$ cat src/rtl/fork_join_ctrl.sv
// Fork/join sequencer: launches two timed workers on one start and pulses
// proceed to the parent with join / join_any / join_none semantics.
module fork_join_ctrl #(
  parameter int W = 8
) (
  input  logic         clk,
  input  logic         rst_n,
  input  logic         start,
  input  logic [1:0]   mode,
  input  logic [W-1:0] dur_a,
  input  logic [W-1:0] dur_b,
  input  logic         abort,
  output logic         busy,
  output logic         proceed,
  output logic         a_active,
  output logic         b_active,
  output logic         a_done,
  output logic         b_done,
  output logic         all_done,
  output logic         start_drop,
  output logic [W:0]   elapsed
);

  typedef enum logic [1:0] {IDLE, RUN, DETACHED} state_t;
  typedef enum logic [1:0] {M_JOIN, M_ANY, M_NONE} op_mode_t;

  localparam logic [W-1:0] ONE     = W'(1);
  localparam logic [W:0]   EL_ONE  = (W+1)'(1);
  localparam logic [W:0]   EL_MAX  = '1;

  state_t     state, state_nx;
  op_mode_t   op_mode, mode_in, mode_eff;
  logic [W-1:0] cnt_a, cnt_b;   // remaining active cycles per worker
  logic [W-1:0] da0, db0;
  logic accept, pending;
  logic a_fin, b_fin, a_run, b_run, all_fin, proceed_nx;

  assign busy       = a_active | b_active;
  assign start_drop = start & busy;

  // NOTE: every variable written here gets a default first, so no path
  // through the block can leave one unassigned and infer a latch.
  always_comb begin
    accept   = start && (state == IDLE) && !abort;
    da0      = (dur_a == '0) ? ONE : dur_a;
    db0      = (dur_b == '0) ? ONE : dur_b;
    mode_in  = (mode == 2'd1) ? M_ANY : (mode == 2'd2) ? M_NONE : M_JOIN;
    mode_eff = accept ? mode_in : op_mode;
    a_fin    = 1'b0;
    b_fin    = 1'b0;
    a_run    = 1'b0;
    b_run    = 1'b0;
    if (accept) begin
      a_fin = (da0 == ONE);
      b_fin = (db0 == ONE);
      a_run = !a_fin;
      b_run = !b_fin;
    end else begin
      a_fin = a_active && (cnt_a == ONE);
      b_fin = b_active && (cnt_b == ONE);
      a_run = a_active && !a_fin;
      b_run = b_active && !b_fin;
    end
    all_fin = (a_fin || b_fin) && !a_run && !b_run;
    // pending: the parent is still waiting for its proceed pulse
    pending = accept ? (mode_in != M_NONE) : (state == RUN);
    case (mode_eff)
      M_ANY:   proceed_nx = pending && (a_fin || b_fin);
      M_NONE:  proceed_nx = accept;
      default: proceed_nx = pending && all_fin;
    endcase
    state_nx = IDLE;
    if (accept || state != IDLE) begin
      if (all_fin)                      state_nx = IDLE;
      else if (pending && !proceed_nx)  state_nx = RUN;
      else                              state_nx = DETACHED;
    end
  end

  // NOTE: state is updated with non-blocking assignments so every flop
  // samples the pre-edge values, independent of statement order.
  always_ff @(posedge clk or negedge rst_n) begin
    if (!rst_n) begin
      state    <= IDLE;
      op_mode  <= M_JOIN;
      cnt_a    <= '0;
      cnt_b    <= '0;
      a_active <= 1'b0;
      b_active <= 1'b0;
      a_done   <= 1'b0;
      b_done   <= 1'b0;
      all_done <= 1'b0;
      proceed  <= 1'b0;
      elapsed  <= '0;
    end else if (abort) begin
      // kill everything silently; elapsed keeps the value reached so far
      state    <= IDLE;
      cnt_a    <= '0;
      cnt_b    <= '0;
      a_active <= 1'b0;
      b_active <= 1'b0;
      a_done   <= 1'b0;
      b_done   <= 1'b0;
      all_done <= 1'b0;
      proceed  <= 1'b0;
    end else begin
      state    <= state_nx;
      a_active <= a_run;
      b_active <= b_run;
      a_done   <= a_fin;
      b_done   <= b_fin;
      all_done <= all_fin;
      proceed  <= proceed_nx;
      if (accept) begin
        op_mode <= mode_in;
        cnt_a   <= da0 - ONE;
        cnt_b   <= db0 - ONE;
        elapsed <= EL_ONE;
      end else begin
        if (a_active) cnt_a <= cnt_a - ONE;
        if (b_active) cnt_b <= cnt_b - ONE;
        if (busy && elapsed != EL_MAX) elapsed <= elapsed + EL_ONE;
      end
    end
  end

endmodule
$ cat config.mk
export PLATFORM = ihp-sg13g2
export DESIGN_NAME = fork_join_ctrl
export DESIGN_NICKNAME = d
export VERILOG_FILES = /design/src/rtl/fork_join_ctrl.sv
export SDC_FILE = /design/constraint.sdc
export NUM_CORES = 1
export LEC_CHECK = 0
export ABC_AREA = 0
export BUFFER_PORTS_ARGS = -buffer_cell sg13g2_buf_4
export CAP_MARGIN = 20
export CORE_MARGIN = 17
export CORE_UTILIZATION = 52
export CTS_CLUSTER_SIZE = 8
export DETAILED_ROUTE_END_ITERATION = 16
export MAX_ROUTING_LAYER = Metal4
export PLACE_DENSITY_LB_ADDON = 0.25
export RECOVER_POWER = 100
export SLEW_MARGIN = 25
export SYNTH_ARGS = -nofsm -noshare
export SYNTH_HDL_FRONTEND = slang
export SYNTH_SLANG_ARGS = --single-unit
$ cat constraint.sdc
create_clock -name clk -period 1.1 [get_ports clk]
set_input_delay 0.11 -clock clk [delete_from_list [all_inputs] [get_ports clk]]
set_output_delay 0.11 -clock clk [all_outputs]
set_load 0.02 [all_outputs]
$ cat ihp-sg13g2_excerpts/config.mk
# Some lines of ihp-sg13g2/config.mk
# The design's config.mk overrides what is set with ?=.
export DONT_USE_CELLS += \
sg13g2_lgcp_1 \
sg13g2_sighold \
sg13g2_slgcp_1 \
sg13g2_dfrbp_2
export CORE_MARGIN ?= 17.5
export PLACE_DENSITY ?= 0.65
export MIN_ROUTING_LAYER    ?= Metal2
export MAX_ROUTING_LAYER    ?= Metal5
$ cat ihp-sg13g2_excerpts/tech.lef
# Some lines of ihp-sg13g2/lef/sg13g2_tech.lef
LAYER Metal1
  TYPE ROUTING ;
  DIRECTION HORIZONTAL ;
  PITCH 0.42 ;
  WIDTH 0.16 ;
END Metal1
LAYER Metal2
  TYPE ROUTING ;
  DIRECTION VERTICAL ;
  PITCH 0.48 ;
  WIDTH 0.20 ;
END Metal2
LAYER Metal3
  TYPE ROUTING ;
  DIRECTION HORIZONTAL ;
  PITCH 0.42 ;
  WIDTH 0.20 ;
END Metal3
LAYER Metal4
  TYPE ROUTING ;
  DIRECTION VERTICAL ;
  PITCH 0.48 ;
  WIDTH 0.20 ;
END Metal4
LAYER Metal5
  TYPE ROUTING ;
  DIRECTION HORIZONTAL ;
  PITCH 0.42 ;
  WIDTH 0.20 ;
END Metal5
# Some lines of ihp-sg13g2/lef/sg13g2_stdcell.lef
SITE CoreSite
  CLASS CORE ;
  SIZE 0.48 BY 3.78 ;
END CoreSite
$ cat ihp-sg13g2_excerpts/setRC.tcl
# Some lines of ihp-sg13g2/setRC.tcl
# Resistance in kohm and capacitance in pF, per um of wire. Final timing uses extracted values instead.
set_layer_rc -layer Metal2 -resistance 2.53519E-03 -capacitance 1.69121E-04
set_layer_rc -layer Metal3 -resistance 1.54329E-03 -capacitance 1.82832E-04
set_layer_rc -layer Metal4 -resistance 6.31424E-04 -capacitance 1.66454E-04
set_layer_rc -layer Metal5 -resistance 6.84051E-04 -capacitance 8.57431E-05
set_wire_rc -signal -resistance 2.07259E-03 -capacitance 1.73072E-04
set_wire_rc -clock -resistance 2.48603E-03 -capacitance 1.44812E-04
$ cat ihp-sg13g2_excerpts/cells.lib
/* Excerpt of the cell library that the flow read, with its values unchanged. It holds, for a
   selection of cell families, the type with the most instances after synthesis of the first run. It
   also covers part of the worst setup path after synthesis of the first run. Some of that path's
   arcs have their delay table, with only the index points near the path's slews and loads. Where
   several tables fit an arc's edges, the slowest sets its delay; tables that set no delay on this
   path are left out. Everything else is left out. */
/* ihp-sg13g2/lib/sg13g2_stdcell_typ_1p20V_25C.lib */
library (sg13g2_stdcell_typ_1p20V_25C) {
  delay_model : table_lookup;
  capacitive_load_unit (1,pf);
  leakage_power_unit : "1pW";
  time_unit : "1ns";
  voltage_unit : "1V";
  nom_temperature : 25;
  nom_voltage : 1.2;
  operating_conditions (sg13g2_stdcell_typ_1p20V_25C) {
    process : 1;
    temperature : 25;
    voltage : 1.2;
  }
  lu_table_template (TIMING_DELAY_7x7ds1) {
    variable_1 : input_net_transition;
    variable_2 : total_output_net_capacitance;
  }
  cell (sg13g2_a21oi_1) {
    area : 9.072;
    cell_leakage_power : 114.477;
    pin (Y) {
      direction : "output";
      function : "!((A1*A2)+B1)";
      max_capacitance : 0.3;
    }
    pin (A1) {
      direction : "input";
      capacitance : 0.00301392;
    }
    pin (A2) {
      direction : "input";
      capacitance : 0.00304949;
    }
    pin (B1) {
      direction : "input";
      capacitance : 0.00287829;
    }
  }
  cell (sg13g2_dfrbpq_1) {
    area : 48.9888;
    cell_leakage_power : 510.516;
    pin (Q) {
      direction : "output";
      function : "IQ";
      max_capacitance : 0.3;
      timing () {
        related_pin : "CLK";
        timing_sense : non_unate;
        timing_type : rising_edge;
        cell_rise (TIMING_DELAY_7x7ds1) {
          index_1 ("0.0186, 0.0966");
          index_2 ("0.039, 0.0648");
          values ( \
            "0.264872, 0.336742", \
            "0.303134, 0.374646" \
          );
        }
      }
    }
    pin (CLK) {
      direction : "input";
      capacitance : 0.00276968;
    }
    pin (D) {
      direction : "input";
      capacitance : 0.00141962;
    }
    pin (RESET_B) {
      direction : "input";
      capacitance : 0.00508666;
    }
    ff (IQ,IQN) {
      clear : "RESET_B'";
      clocked_on : "CLK";
      next_state : "D";
    }
  }
  cell (sg13g2_nand2_1) {
    area : 7.2576;
    cell_leakage_power : 81.2456;
    pin (Y) {
      direction : "output";
      function : "!(A*B)";
      max_capacitance : 0.3;
    }
    pin (A) {
      direction : "input";
      capacitance : 0.00288593;
    }
    pin (B) {
      direction : "input";
      capacitance : 0.00297812;
    }
  }
  cell (sg13g2_nor2_1) {
    area : 7.2576;
    cell_leakage_power : 82.9235;
    pin (Y) {
      direction : "output";
      function : "!(A+B)";
      max_capacitance : 0.3;
      timing () {
        related_pin : "A";
        timing_sense : negative_unate;
        timing_type : combinational;
        cell_fall (TIMING_DELAY_7x7ds1) {
          index_1 ("0.174, 0.3294, 0.6408");
          index_2 ("0.001, 0.0234");
          values ( \
            "0.0665129, 0.158645", \
            "0.0866908, 0.21205", \
            "0.113926, 0.290583" \
          );
        }
      }
    }
    pin (A) {
      direction : "input";
      capacitance : 0.00304068;
    }
    pin (B) {
      direction : "input";
      capacitance : 0.00291906;
    }
  }
  cell (sg13g2_o21ai_1) {
    area : 9.072;
    cell_leakage_power : 126.64;
    pin (Y) {
      direction : "output";
      function : "!((A1+A2)*B1)";
      max_capacitance : 0.3;
    }
    pin (A1) {
      direction : "input";
      capacitance : 0.00337155;
    }
    pin (A2) {
      direction : "input";
      capacitance : 0.0033406;
    }
    pin (B1) {
      direction : "input";
      capacitance : 0.00320963;
    }
  }
  cell (sg13g2_or2_1) {
    area : 9.072;
    pin (X) {
      direction : "output";
      function : "(A+B)";
      max_capacitance : 0.3;
      timing () {
        related_pin : "B";
        timing_sense : positive_unate;
        timing_type : combinational;
        cell_fall (TIMING_DELAY_7x7ds1) {
          index_1 ("0.0186, 0.0966, 0.174");
          index_2 ("0.001, 0.0234");
          values ( \
            "0.0860163, 0.150795", \
            "0.117977, 0.183621", \
            "0.140645, 0.207804" \
          );
        }
      }
    }
    pin (A) {
      direction : "input";
      capacitance : 0.00246875;
    }
    pin (B) {
      direction : "input";
      capacitance : 0.00229712;
    }
  }
  cell (sg13g2_xor2_1) {
    area : 14.5152;
    pin (X) {
      direction : "output";
      function : "(A^B)";
      max_capacitance : 0.3;
      timing () {
        related_pin : "B";
        timing_sense : positive_unate;
        timing_type : combinational;
        when : "!A";
        cell_fall (TIMING_DELAY_7x7ds1) {
          index_1 ("0.0966, 0.174");
          index_2 ("0.001, 0.0234");
          values ( \
            "0.112178, 0.174534", \
            "0.133433, 0.197358" \
          );
        }
      }
    }
    pin (A) {
      direction : "input";
      capacitance : 0.00574527;
    }
    pin (B) {
      direction : "input";
      capacitance : 0.00513561;
    }
  }
}
* Cells and area after synthesis of the first run, for the excerpt's cell types
** Instances and area
- dfrbpq_1 :: number 35, area 1714.6 µm²
- nor2_1 :: number 33, area 239.5 µm²
- nand2_1 :: number 23, area 166.9 µm²
- a21oi_1 :: number 21, area 190.5 µm²
- o21ai_1 :: number 20, area 181.4 µm²
- xor2_1 :: number 9, area 130.6 µm²
- or2_1 :: number 5, area 45.4 µm²
- types not in the excerpt (25) :: number 117, area 1280.7 µm²
- total :: number 263, area 3949.7 µm²

* Worst setup path after synthesis of the first run, arc by arc
No wires, ideal clock.
** Start of the path
- Path type :: register to register
- Launch clock arrival :: 0.0000 ns
** Arcs
- dfrbpq_1 :: timing arc CLK -> Q, transitions rise -> rise, slew at the input 0.0000 ns, fanout 9, load capacitance 0.0441 pF, cell delay 0.2698 ns, output arrival 0.2698 ns
- nor2_1 :: timing arc A -> Y, transitions rise -> fall, slew at the input 0.1859 ns, fanout 3, load capacitance 0.0079 pF, cell delay 0.0973 ns, output arrival 0.3671 ns
- or2_1 :: timing arc B -> X, transitions fall -> fall, slew at the input 0.0660 ns, fanout 4, load capacitance 0.0147 pF, cell delay 0.1454 ns, output arrival 0.5126 ns
- nor4_2 :: timing arc B -> Y, transitions fall -> rise, slew at the input 0.0623 ns, fanout 6, load capacitance 0.0206 pF, cell delay 0.2383 ns, output arrival 0.7509 ns
- nand4_1 :: timing arc D -> Y, transitions rise -> fall, slew at the input 0.2384 ns, fanout 1, load capacitance 0.0050 pF, cell delay 0.1722 ns, output arrival 0.9231 ns
- xor2_1 :: timing arc B -> X, transitions fall -> fall, slew at the input 0.1144 ns, fanout 1, load capacitance 0.0028 pF, cell delay 0.1222 ns, output arrival 1.0453 ns
- nor2_1 :: timing arc B -> Y, transitions fall -> rise, slew at the input 0.0548 ns, fanout 1, load capacitance 0.0014 pF, cell delay 0.0486 ns, output arrival 1.0939 ns
** At the end point
- Arrival time :: 1.0939 ns
- Required time :: 0.9778 ns
- Path slack :: -0.1160 ns

==> results of run 1 <==
[report_power, final]
part | switching, W | total (W) | internal (W)
logic | 0.000429 | 0.000822 | 0.000393
registers | 0.0000673 | 0.00199 | 0.00192
clock network | 0.000313 | 0.000626 | 0.000313
[cell families (layout without fill, tap and decap cells)]
kind of cell    after synthesis  count (layout)
simple gates                135             135
compound gates               59              59
buf+inv                      18             168
flops                        35              35
mux                           1               1
xor+xnor                     15              15
[registers in the layout, indices dropped and copies added (netlist names)]
register,flops
a_active,1
a_done,1
all_done,1
b_active,1
b_done,1
cnt_a,8
cnt_b,8
elapsed,9
op_mode,2
proceed,1
state,2
[worst min-delay path: cells and delay by family]
kind	cells	cell delay, ps
compound gates	2	130
buf+inv	1	70
[routing by layer]
metal	GRT usage, %	up-vias	wire (um)
Metal1	-	1257	-
Metal3	13.0	75	3800
Metal2	21.3	1047	4570
Metal5	-	-	0
Metal4	0	0	383
[stage by stage]
step                TNS [ps]  total power [W]
floorplan               -116          0.00241
global placement        -303          0.00276
detailed placement      -670          0.00278
CTS                     -374          0.00342
global route           -2030          0.00360
finish                  -800          0.00343
[worst paths after layout]
kind | cells past startpoint | slack [ps] | startpoint | to
worst min register to register | 2 | 310 | elapsed[8]$_DFFE_PN0P_ | elapsed[8]$_DFFE_PN0P_
worst max-delay path | 6 | -180 | cnt_b[5]$_DFFE_PN0P_ | state[1]$_DFF_PN0_
worst min-delay path | 3 | 120 | dur_a[0] | cnt_a[1]$_DFFE_PN0P_
max in group asynchronous | 2 | 570 | rst_n | cnt_a[5]$_DFFE_PN0P_
worst max register to register | 6 | -180 | cnt_b[5]$_DFFE_PN0P_ | state[1]$_DFF_PN0_
min in group asynchronous | 1 | 240 | rst_n | cnt_b[0]$_DFFE_PN0P_
[layout make-up]
cell class	count	area, um2
clock inverters	5	27.2
flip-flops and latches	35	1720
fillers	344	1830
repair buffers	143	1260
clock buffers	9	131
inverters	11	59.9
multi-input cells	210	2160
[cell usage after synthesis]
cell type and count:
dfrbpq_1 35, nor2_1 33, nand2_1 23, a21oi_1 21, o21ai_1 20, and2_1 11, inv_1 11, nor3_1 10
xor2_1 9, nand2b_1 8, a22oi_1 7, nand3_1 7, nor2b_1 7, a21o_1 6, xnor2_1 6, buf_1 5
nand4_1 5, nor4_1 5, nor4_2 5, or2_1 5, or4_1 5, a221oi_1 4, nand3b_1 4, and4_1 2
or3_1 2, a21oi_2 1, and3_1 1, buf_2 1, buf_8 1, mux2_1 1, nor2_2 1, nor2b_2 1
[timing repair]
action                                  CTS  global route
resized for setup                         3            18
setup buffers                             4             8
pin swaps                                 9            22
endpoints found under the setup margin    6            20
==> metrics.cfg, run 1 <==
[sta]
rsz0062_at_grt = yes
max_freq_mhz = 782
hold_viol_final = 0
finalClockSkew_ps = 9.32
whs_ps = 118
drv_fanout = 0
max_slew_margin_pct = 90.1
setup_violations = 12
setup_slack_ps = -180
layout_min_cycle_time_ps = 1280
period_share_pct = 116
tightest_slew_ps = 249
drv_slew = 0

[synth]
ys_seq_elements = 35
seq_area_frac_synth_pct = 43.4
yosys.area_share.simple_pct = 32.2
synth-xor-area-share_pct = 5.51
synthCells = 263
netlist_area_um2 = 3950
synth.mux.area_fraction_pct = 0.459
ys_types = 32
synth_top_area_cell = dfrbpq_1
synth_comb_area_leader = simple AND/OR/NAND/NOR gates
synth_area_per_cell_um2 = 15.0
ys_warn_count = 1
syn_nets = 285
synth_compound_area_share_pct = 15.1
synthTopCellsByArea = dfrbpq_1, nor2_1, a21oi_1
yosysTopAreaCellShare_pct = 43.4

[layout]
syn_to_final_growth_pct = 35.7
final_cell_mix = buf_1, buf_4, dfrbpq_1, nor2_1, nand2_1
drive_gt1_share_pct = 15.5
fin_area_um2 = 5360
final_common_cell = buf_1
antenna_cells = 0
nNetsFinal = 432
final_core_util_pct = 74.6
fin_cells = 413

[hold_path]
hold_class = in2reg

[floorplanning]
coreArea_um2 = 7190
placementRows = 22
ios = 39
die_h_um = 121
die_x_um = 121
taps = 0
initial_core_util_pct = 55.0
dieArea_um2 = 14700

[drt]
firstDrtPassIters = 4
vias = 2379
wire_per_inst_um = 21.2
post_drt_via_cell_ratio = 5.76
drc = 0
antenna_left = 0
drtIter0Drc = 190
wl_um = 8760

[clock_network]
cts_tree = done
clk_pin_slew_ps = 50
clk_latency_ps = 230
h-tree-depth = 3
cts_made_buffers = 9
ctsHoldBuffers = 0
cts_num_sinks = 35
clock_path_buffers = 2
root_buffer = buf_4

[power]
p_leak_nw = 145
power.density_nw_per_um2 = 641
ir_drop_v = 0.0115

[critical_path]
critPathRequiredTime_ps = 1190
crit_buf_inv = 0
crit_chain = or4_1 -> nor4_2 -> a22oi_1 -> a221oi_1 -> a21oi_2 -> nor4_2
cp-end-kind = flip-flop
critPathLaunchType = flip-flop
crit_path_top_delay_cell = or4_1
cp_max_fo = 3
arrival_ps = 1370
cp_top_family = simple AND/OR/NAND/NOR gates
worst-setup-path-type = reg2reg
cp_common_cell = nor4_2
slowest_delay_ps = 260

[placement]
dp_cells = 389
gp_congestion = 0.618
io_buffers = 38
dp_worst_setup_slack_ps = -166
place_area_um2 = 5160
dp_hpwl_um = 6800

[status]
status = finished, violations left
violations = setup timing

[grt]
antenna_found_initial = 0
grt_max_degree = 9
grt_pass1_wl_um = 13600
grt_pass1_vias = 2339
grt_usage_pct = 11.6
overflow = 0

[flow_run]
drv_cap = 0

No activity file was read; power rests on OpenSTA's default activity.
==> inputs of run 2 (changes only) <==
--- a/config.mk
+++ b/config.mk
@@ -5,7 +5,7 @@
 export SDC_FILE = /design/constraint.sdc
 export NUM_CORES = 1
 export LEC_CHECK = 0
-export ABC_AREA = 0
+export ABC_AREA = 1
 export BUFFER_PORTS_ARGS = -buffer_cell sg13g2_buf_4
 export CAP_MARGIN = 20
 export CORE_MARGIN = 17
==> metrics.cfg, run 2 <==
[status]
status = finished, violations left
violations = setup timing

[critical_path]
crit_path_top_delay_cell = dfrbpq_2
cp_top_family = simple AND/OR/NAND/NOR gates
cp-end-kind = flip-flop
cp_common_cell = nor3_2
arrival_ps = 1310
critPathLaunchType = flip-flop
crit_chain = nand2_2 -> nor3_2 -> nand4_1 -> nor2_1 -> nand2_1 -> nand2_2 -> buf_1 -> nor3_2 -> nor2_2 -> nor3_2
cp_max_fo = 5
crit_buf_inv = 1
critPathRequiredTime_ps = 1210
worst-setup-path-type = reg2reg
slowest_delay_ps = 190

[synth]
synth.mux.area_fraction_pct = 0
synth_compound_area_share_pct = 8.36
synthCells = 320
seq_area_frac_synth_pct = 42.2
yosysTopAreaCellShare_pct = 42.2
netlist_area_um2 = 4060
yosys.area_share.simple_pct = 39.9
synth-xor-area-share_pct = 1.43
ys_warn_count = 1
synth_comb_area_leader = simple AND/OR/NAND/NOR gates
synth_top_cells_by_count = nand2_1, inv_1, nor2_1, dfrbpq_1, nand3_1
syn_nets = 342
synth.most_common_cell = nand2_1
synth_area_per_cell_um2 = 12.7
synth_top_area_cell = dfrbpq_1
ys_types = 25
ys.flop_type = dfrbpq_1
ys_seq_elements = 35
synthTopCellsByArea = dfrbpq_1, nand2_1, nor2_1

[clock_network]
cts_made_buffers = 9
cts_num_sinks = 35
clk_latency_ps = 230
h-tree-depth = 3
ctsHoldBuffers = 0
clock_path_buffers = 2
root_buffer = buf_4
clk_pin_slew_ps = 40
cts_tree = done

[layout]
final_core_util_pct = 72.6
syn_to_final_growth_pct = 30.6
final_common_cell = buf_1
largest_reg_flops = 9
largestRegisters = elapsed x9, cnt_a x8, cnt_b x8
final_cell_mix = buf_1, nand2_1, inv_1, buf_4, nand3_1
nNetsFinal = 454
fin_cells = 435
antenna_cells = 0
drive_gt1_share_pct = 25.1
top_register = elapsed

[placement]
dp_cells = 409
io_buffers = 38
dp_hpwl_um = 6490
gp_congestion = 0.620

[power]
p_leak_nw = 154
power.density_nw_per_um2 = 719
ir_drop_v = 0.00714

[grt]
grt_usage_pct = 10.8
overflow = 0
grt_pass1_vias = 2330
antenna_found_initial = 0
grt_max_degree = 9
grt_pass1_wl_um = 13000

[drt]
firstDrtPassIters = 4
wl_metal2_um = 4760
vias = 2401
post_drt_via_cell_ratio = 5.52
drc = 0
wire_per_inst_um = 19.8
wl_um = 8630
antenna_left = 0
metal3_wirelength_um = 3510
wl_metal4_um = 358
drtIter0Drc = 127
routed.top_layer = Metal4

[sta]
setup_slack_ps = -94.5
finalClockSkew_ps = 4.56
drv_slew = 0
max_slew_margin_pct = 90.6
max_freq_mhz = 837
rsz0062_at_grt = yes
period_share_pct = 109
tns_ps = -813
hold_viol_final = 0
tightest_slew_ps = 235
layout_min_cycle_time_ps = 1190
setup_violations = 15
drv_fanout = 0

[floorplanning]
die_x_um = 122
die_h_um = 122
dieArea_um2 = 15000
ios = 39
coreArea_um2 = 7300
taps = 0
placementRows = 22
initial_core_util_pct = 55.6

[flow_run]
drv_cap = 0

[hold_path]
hold_class = in2reg

[run 2: logic make-up (layout without fill, tap and decap cells)]
family | Yosys count | count (layout)
buffers and inverters | 53 | 168
xor gates and xnor gates | 4 | 4
DFF | 35 | 35
and+or+nand+nor | 191 | 191
AOI/OAI and AO/OA | 37 | 37
[run 2: final cells by class]
cell class                 count  area [um2]
sequential                    35        1720
clock inverter                 5        27.2
inverter                      48         283
fill                         367        2000
multi-input combinational    232        2180
clock buffer                   9         131
timing repair buffer         106         958
[run 2: per-layer routing]
metal / global-route usage (%) / vias up
Metal3: 11.7 / 64
Metal2: 20.3 / 1063
Metal5: - / -
Metal1: - / 1274
Metal4: 0 / 0
[run 2: worst reg2reg max path, delay by kind of cell, from the launching register on]
family	cells	stage delay, ps
simple gates	9	760
buf+inv	1	100
flops	1	190
[run 2: metrics by stage]
stage          instance area (um2)  hold slack [ps]  total power, W  setup WS (ps)
2_1_floorplan                 4060              207         0.00271           14.0
3_3_place_gp                  4980              271         0.00309          -62.4
3_5_place_dp                  4980              274         0.00312          -54.8
4_1_cts                       5200             33.2         0.00376          -67.2
5_1_grt                       5300             25.8         0.00400           -204
6_report                      5300             43.0         0.00381          -94.5
[run 2: final timing paths]
check	startpoint	slack (ps)	end	depth (start not counted)
worst max-delay path	elapsed[0]$_DFFE_PN0P_	-90	elapsed[3]$_DFFE_PN0P_	10
worst min-delay path	abort	40	a_active$_DFF_PN0_	2
worst max register to register	elapsed[0]$_DFFE_PN0P_	-90	elapsed[3]$_DFFE_PN0P_	10
worst min register to register	elapsed[8]$_DFFE_PN0P_	310	elapsed[8]$_DFFE_PN0P_	2
max in group asynchronous	rst_n	630	a_done$_DFF_PN0_	2
min in group asynchronous	rst_n	170	state[0]$_DFF_PN0_	1
[run 2: repair_timing]
action,CTS,global route
setup buffers,3,9
gates resized for setup,8,36
endpoints found under the setup margin,10,27
pin swaps,4,12
[run 2: where the power goes]
part           internal (W)  switching, W
clock              0.000313      0.000314
sequential          0.00203     0.0000895
combinational      0.000445      0.000623
total               0.00279       0.00103
==> inputs of run 3 (changes only) <==
--- a/config.mk
+++ b/config.mk
@@ -8,8 +8,10 @@
 export ABC_AREA = 1
 export BUFFER_PORTS_ARGS = -buffer_cell sg13g2_buf_4
 export CAP_MARGIN = 20
+export CELL_PAD_IN_SITES_DETAIL_PLACEMENT = 0
+export CELL_PAD_IN_SITES_GLOBAL_PLACEMENT = 2
 export CORE_MARGIN = 17
-export CORE_UTILIZATION = 52
+export CORE_UTILIZATION = 38
 export CTS_CLUSTER_SIZE = 8
 export DETAILED_ROUTE_END_ITERATION = 16
 export MAX_ROUTING_LAYER = Metal4
==> constraint.sdc (replaced) <==
create_clock -name clk -period 1.5 [get_ports clk]
set_input_delay 0.15 -clock clk [delete_from_list [all_inputs] [get_ports clk]]
set_output_delay 0.15 -clock clk [all_outputs]
set_load 0.02 [all_outputs]
==> metrics.cfg, run 3 (same netlist as run 2, synthesis figures left out) <==
[clock_network]
clk_pin_slew_ps = 40
cts_tree = done
cts-resized-gates = 0
clock_path_buffers = 2
clk_latency_ps = 230
h-tree-depth = 3
postCtsSetupRepairBufs = 0
cts_made_buffers = 9
cts_num_sinks = 35
ctsHoldBuffers = 0
root_buffer = buf_4

[sta]
drv_slew = 0
max_freq_mhz = 757
setup_violations = 0
layout_min_cycle_time_ps = 1320
rsz0062_at_grt = no
drv_fanout = 0
hold_viol_final = 0
period_share_pct = 88.1
tightest_slew_ps = 235
finalClockSkew_ps = 7.51
max_slew_margin_pct = 90.6
tns_ps = 0

[grt]
antenna_found_initial = 0
grt_usage_pct = 8.46
grt_max_degree = 9
grt_pass1_wl_um = 13100
grt_pass1_vias = 2254
overflow = 0

[flow_run]
drv_cap = 0

[layout]
largest_reg_flops = 9
top_register = elapsed
drive_gt1_share_pct = 13.4
antenna_cells = 0
nFillCells = 637
final_cell_mix = nand2_1, inv_1, nor2_1, dfrbpq_1
final_common_cell = nand2_1
syn_to_final_growth_pct = 14.9
largestRegisters = elapsed x9, cnt_a x8, cnt_b x8
nNetsFinal = 400
fin_area_um2 = 4660

[power]
ir_drop_v = 0.0168
power.density_nw_per_um2 = 557
p_leak_nw = 354

[hold_path]
hold_class = in2reg

[critical_path]
cp_max_fo = 7
cp-end-kind = flip-flop
critPathRequiredTime_ps = 1610
critPathLaunchType = flip-flop
worst-setup-path-type = reg2reg
arrival_ps = 1430

[floorplanning]
initial_core_util_pct = 40.2
die_x_um = 137
taps = 0
coreArea_um2 = 10100
die_h_um = 137
placementRows = 26
ios = 39
dieArea_um2 = 18900

[placement]
io_buffers = 38
dp_hpwl_um = 6340
gp_congestion = 0.609
place_area_um2 = 4660

[drt]
post_drt_via_cell_ratio = 5.65
firstDrtPassIters = 4
drtIter0Drc = 111
wl_um = 7850
drc = 0
antenna_left = 0
wire_per_inst_um = 20.6
vias = 2154

[status]
status = finished, final reports clean

## run 3: cell types whose count changed in the layout (fill, tap and decap cells not counted), sizes merged
| cell | delta |
|---|---|
| buf | -54 |
## run 3: per-layer routing
metal,wire [um],global-route usage [%]
Metal3,3630,9.92
Metal4,102,0
Metal2,4120,15.0
Metal5,0,-
## run 3: layout make-up
class | instances | area [um2] | area share [%]
multi-input combinational | 232 | 2000 | 42.9
sequential | 35 | 1710 | 36.8
timing repair buffer | 52 | 523 | 11.2
inverter | 48 | 267 | 5.72
clock buffer | 9 | 131 | 2.80
clock inverter | 5 | 27.2 | 0.583
## run 3: final timing paths
path / startpoint / end / slack (ps) / cells past startpoint
setup / recovery: state[0]$_DFF_PN0_ / state[1]$_DFF_PN0_ / 180 / 13
hold / removal: abort / b_active$_DFF_PN0_ / 100 / 2
setup reg to reg: state[0]$_DFF_PN0_ / state[1]$_DFF_PN0_ / 180 / 13
hold reg to reg: elapsed[1]$_DFFE_PN0P_ / elapsed[1]$_DFFE_PN0P_ / 310 / 2
max in group asynchronous: rst_n / elapsed[8]$_DFFE_PN0P_ / 970 / 2
min in group asynchronous: rst_n / state[0]$_DFF_PN0_ / 220 / 1
## run 3: report_power, final
| group | switching, W | internal, W |
|---|---|---|
| combinational | 0.000344 | 0.000231 |
| clock | 0.000226 | 0.000230 |
| sequential | 0.0000856 | 0.00148 |
| total | 0.000656 | 0.00194 |
## run 3: critical path, cell delays in order, from the launching register on
cell and delay [ps]:
dfrbpq_1 190, nor2_2 70, nand2_2 100, nor2_2 140
inv_1 140, nand3_1 90, nand2_1 70, nor2_1 70
nand2_1 120, nand2_2 50, nand2_2 50, nand2_2 50
nor2b_2 40, nor2b_2 40
## run 3: through the flow
step	util, %	power (W)	hold slack (ps)	instances	setup WS (ps)
after floorplan	-	0.00199	247	320	382
after global placement	46.2	0.00220	302	367	201
after detailed placement	46.2	0.00220	304	367	173
after CTS	47.7	0.00266	96.4	381	153
after global routing	46.2	0.00276	82.6	381	21.8
final	46.2	0.00260	95.2	381	179
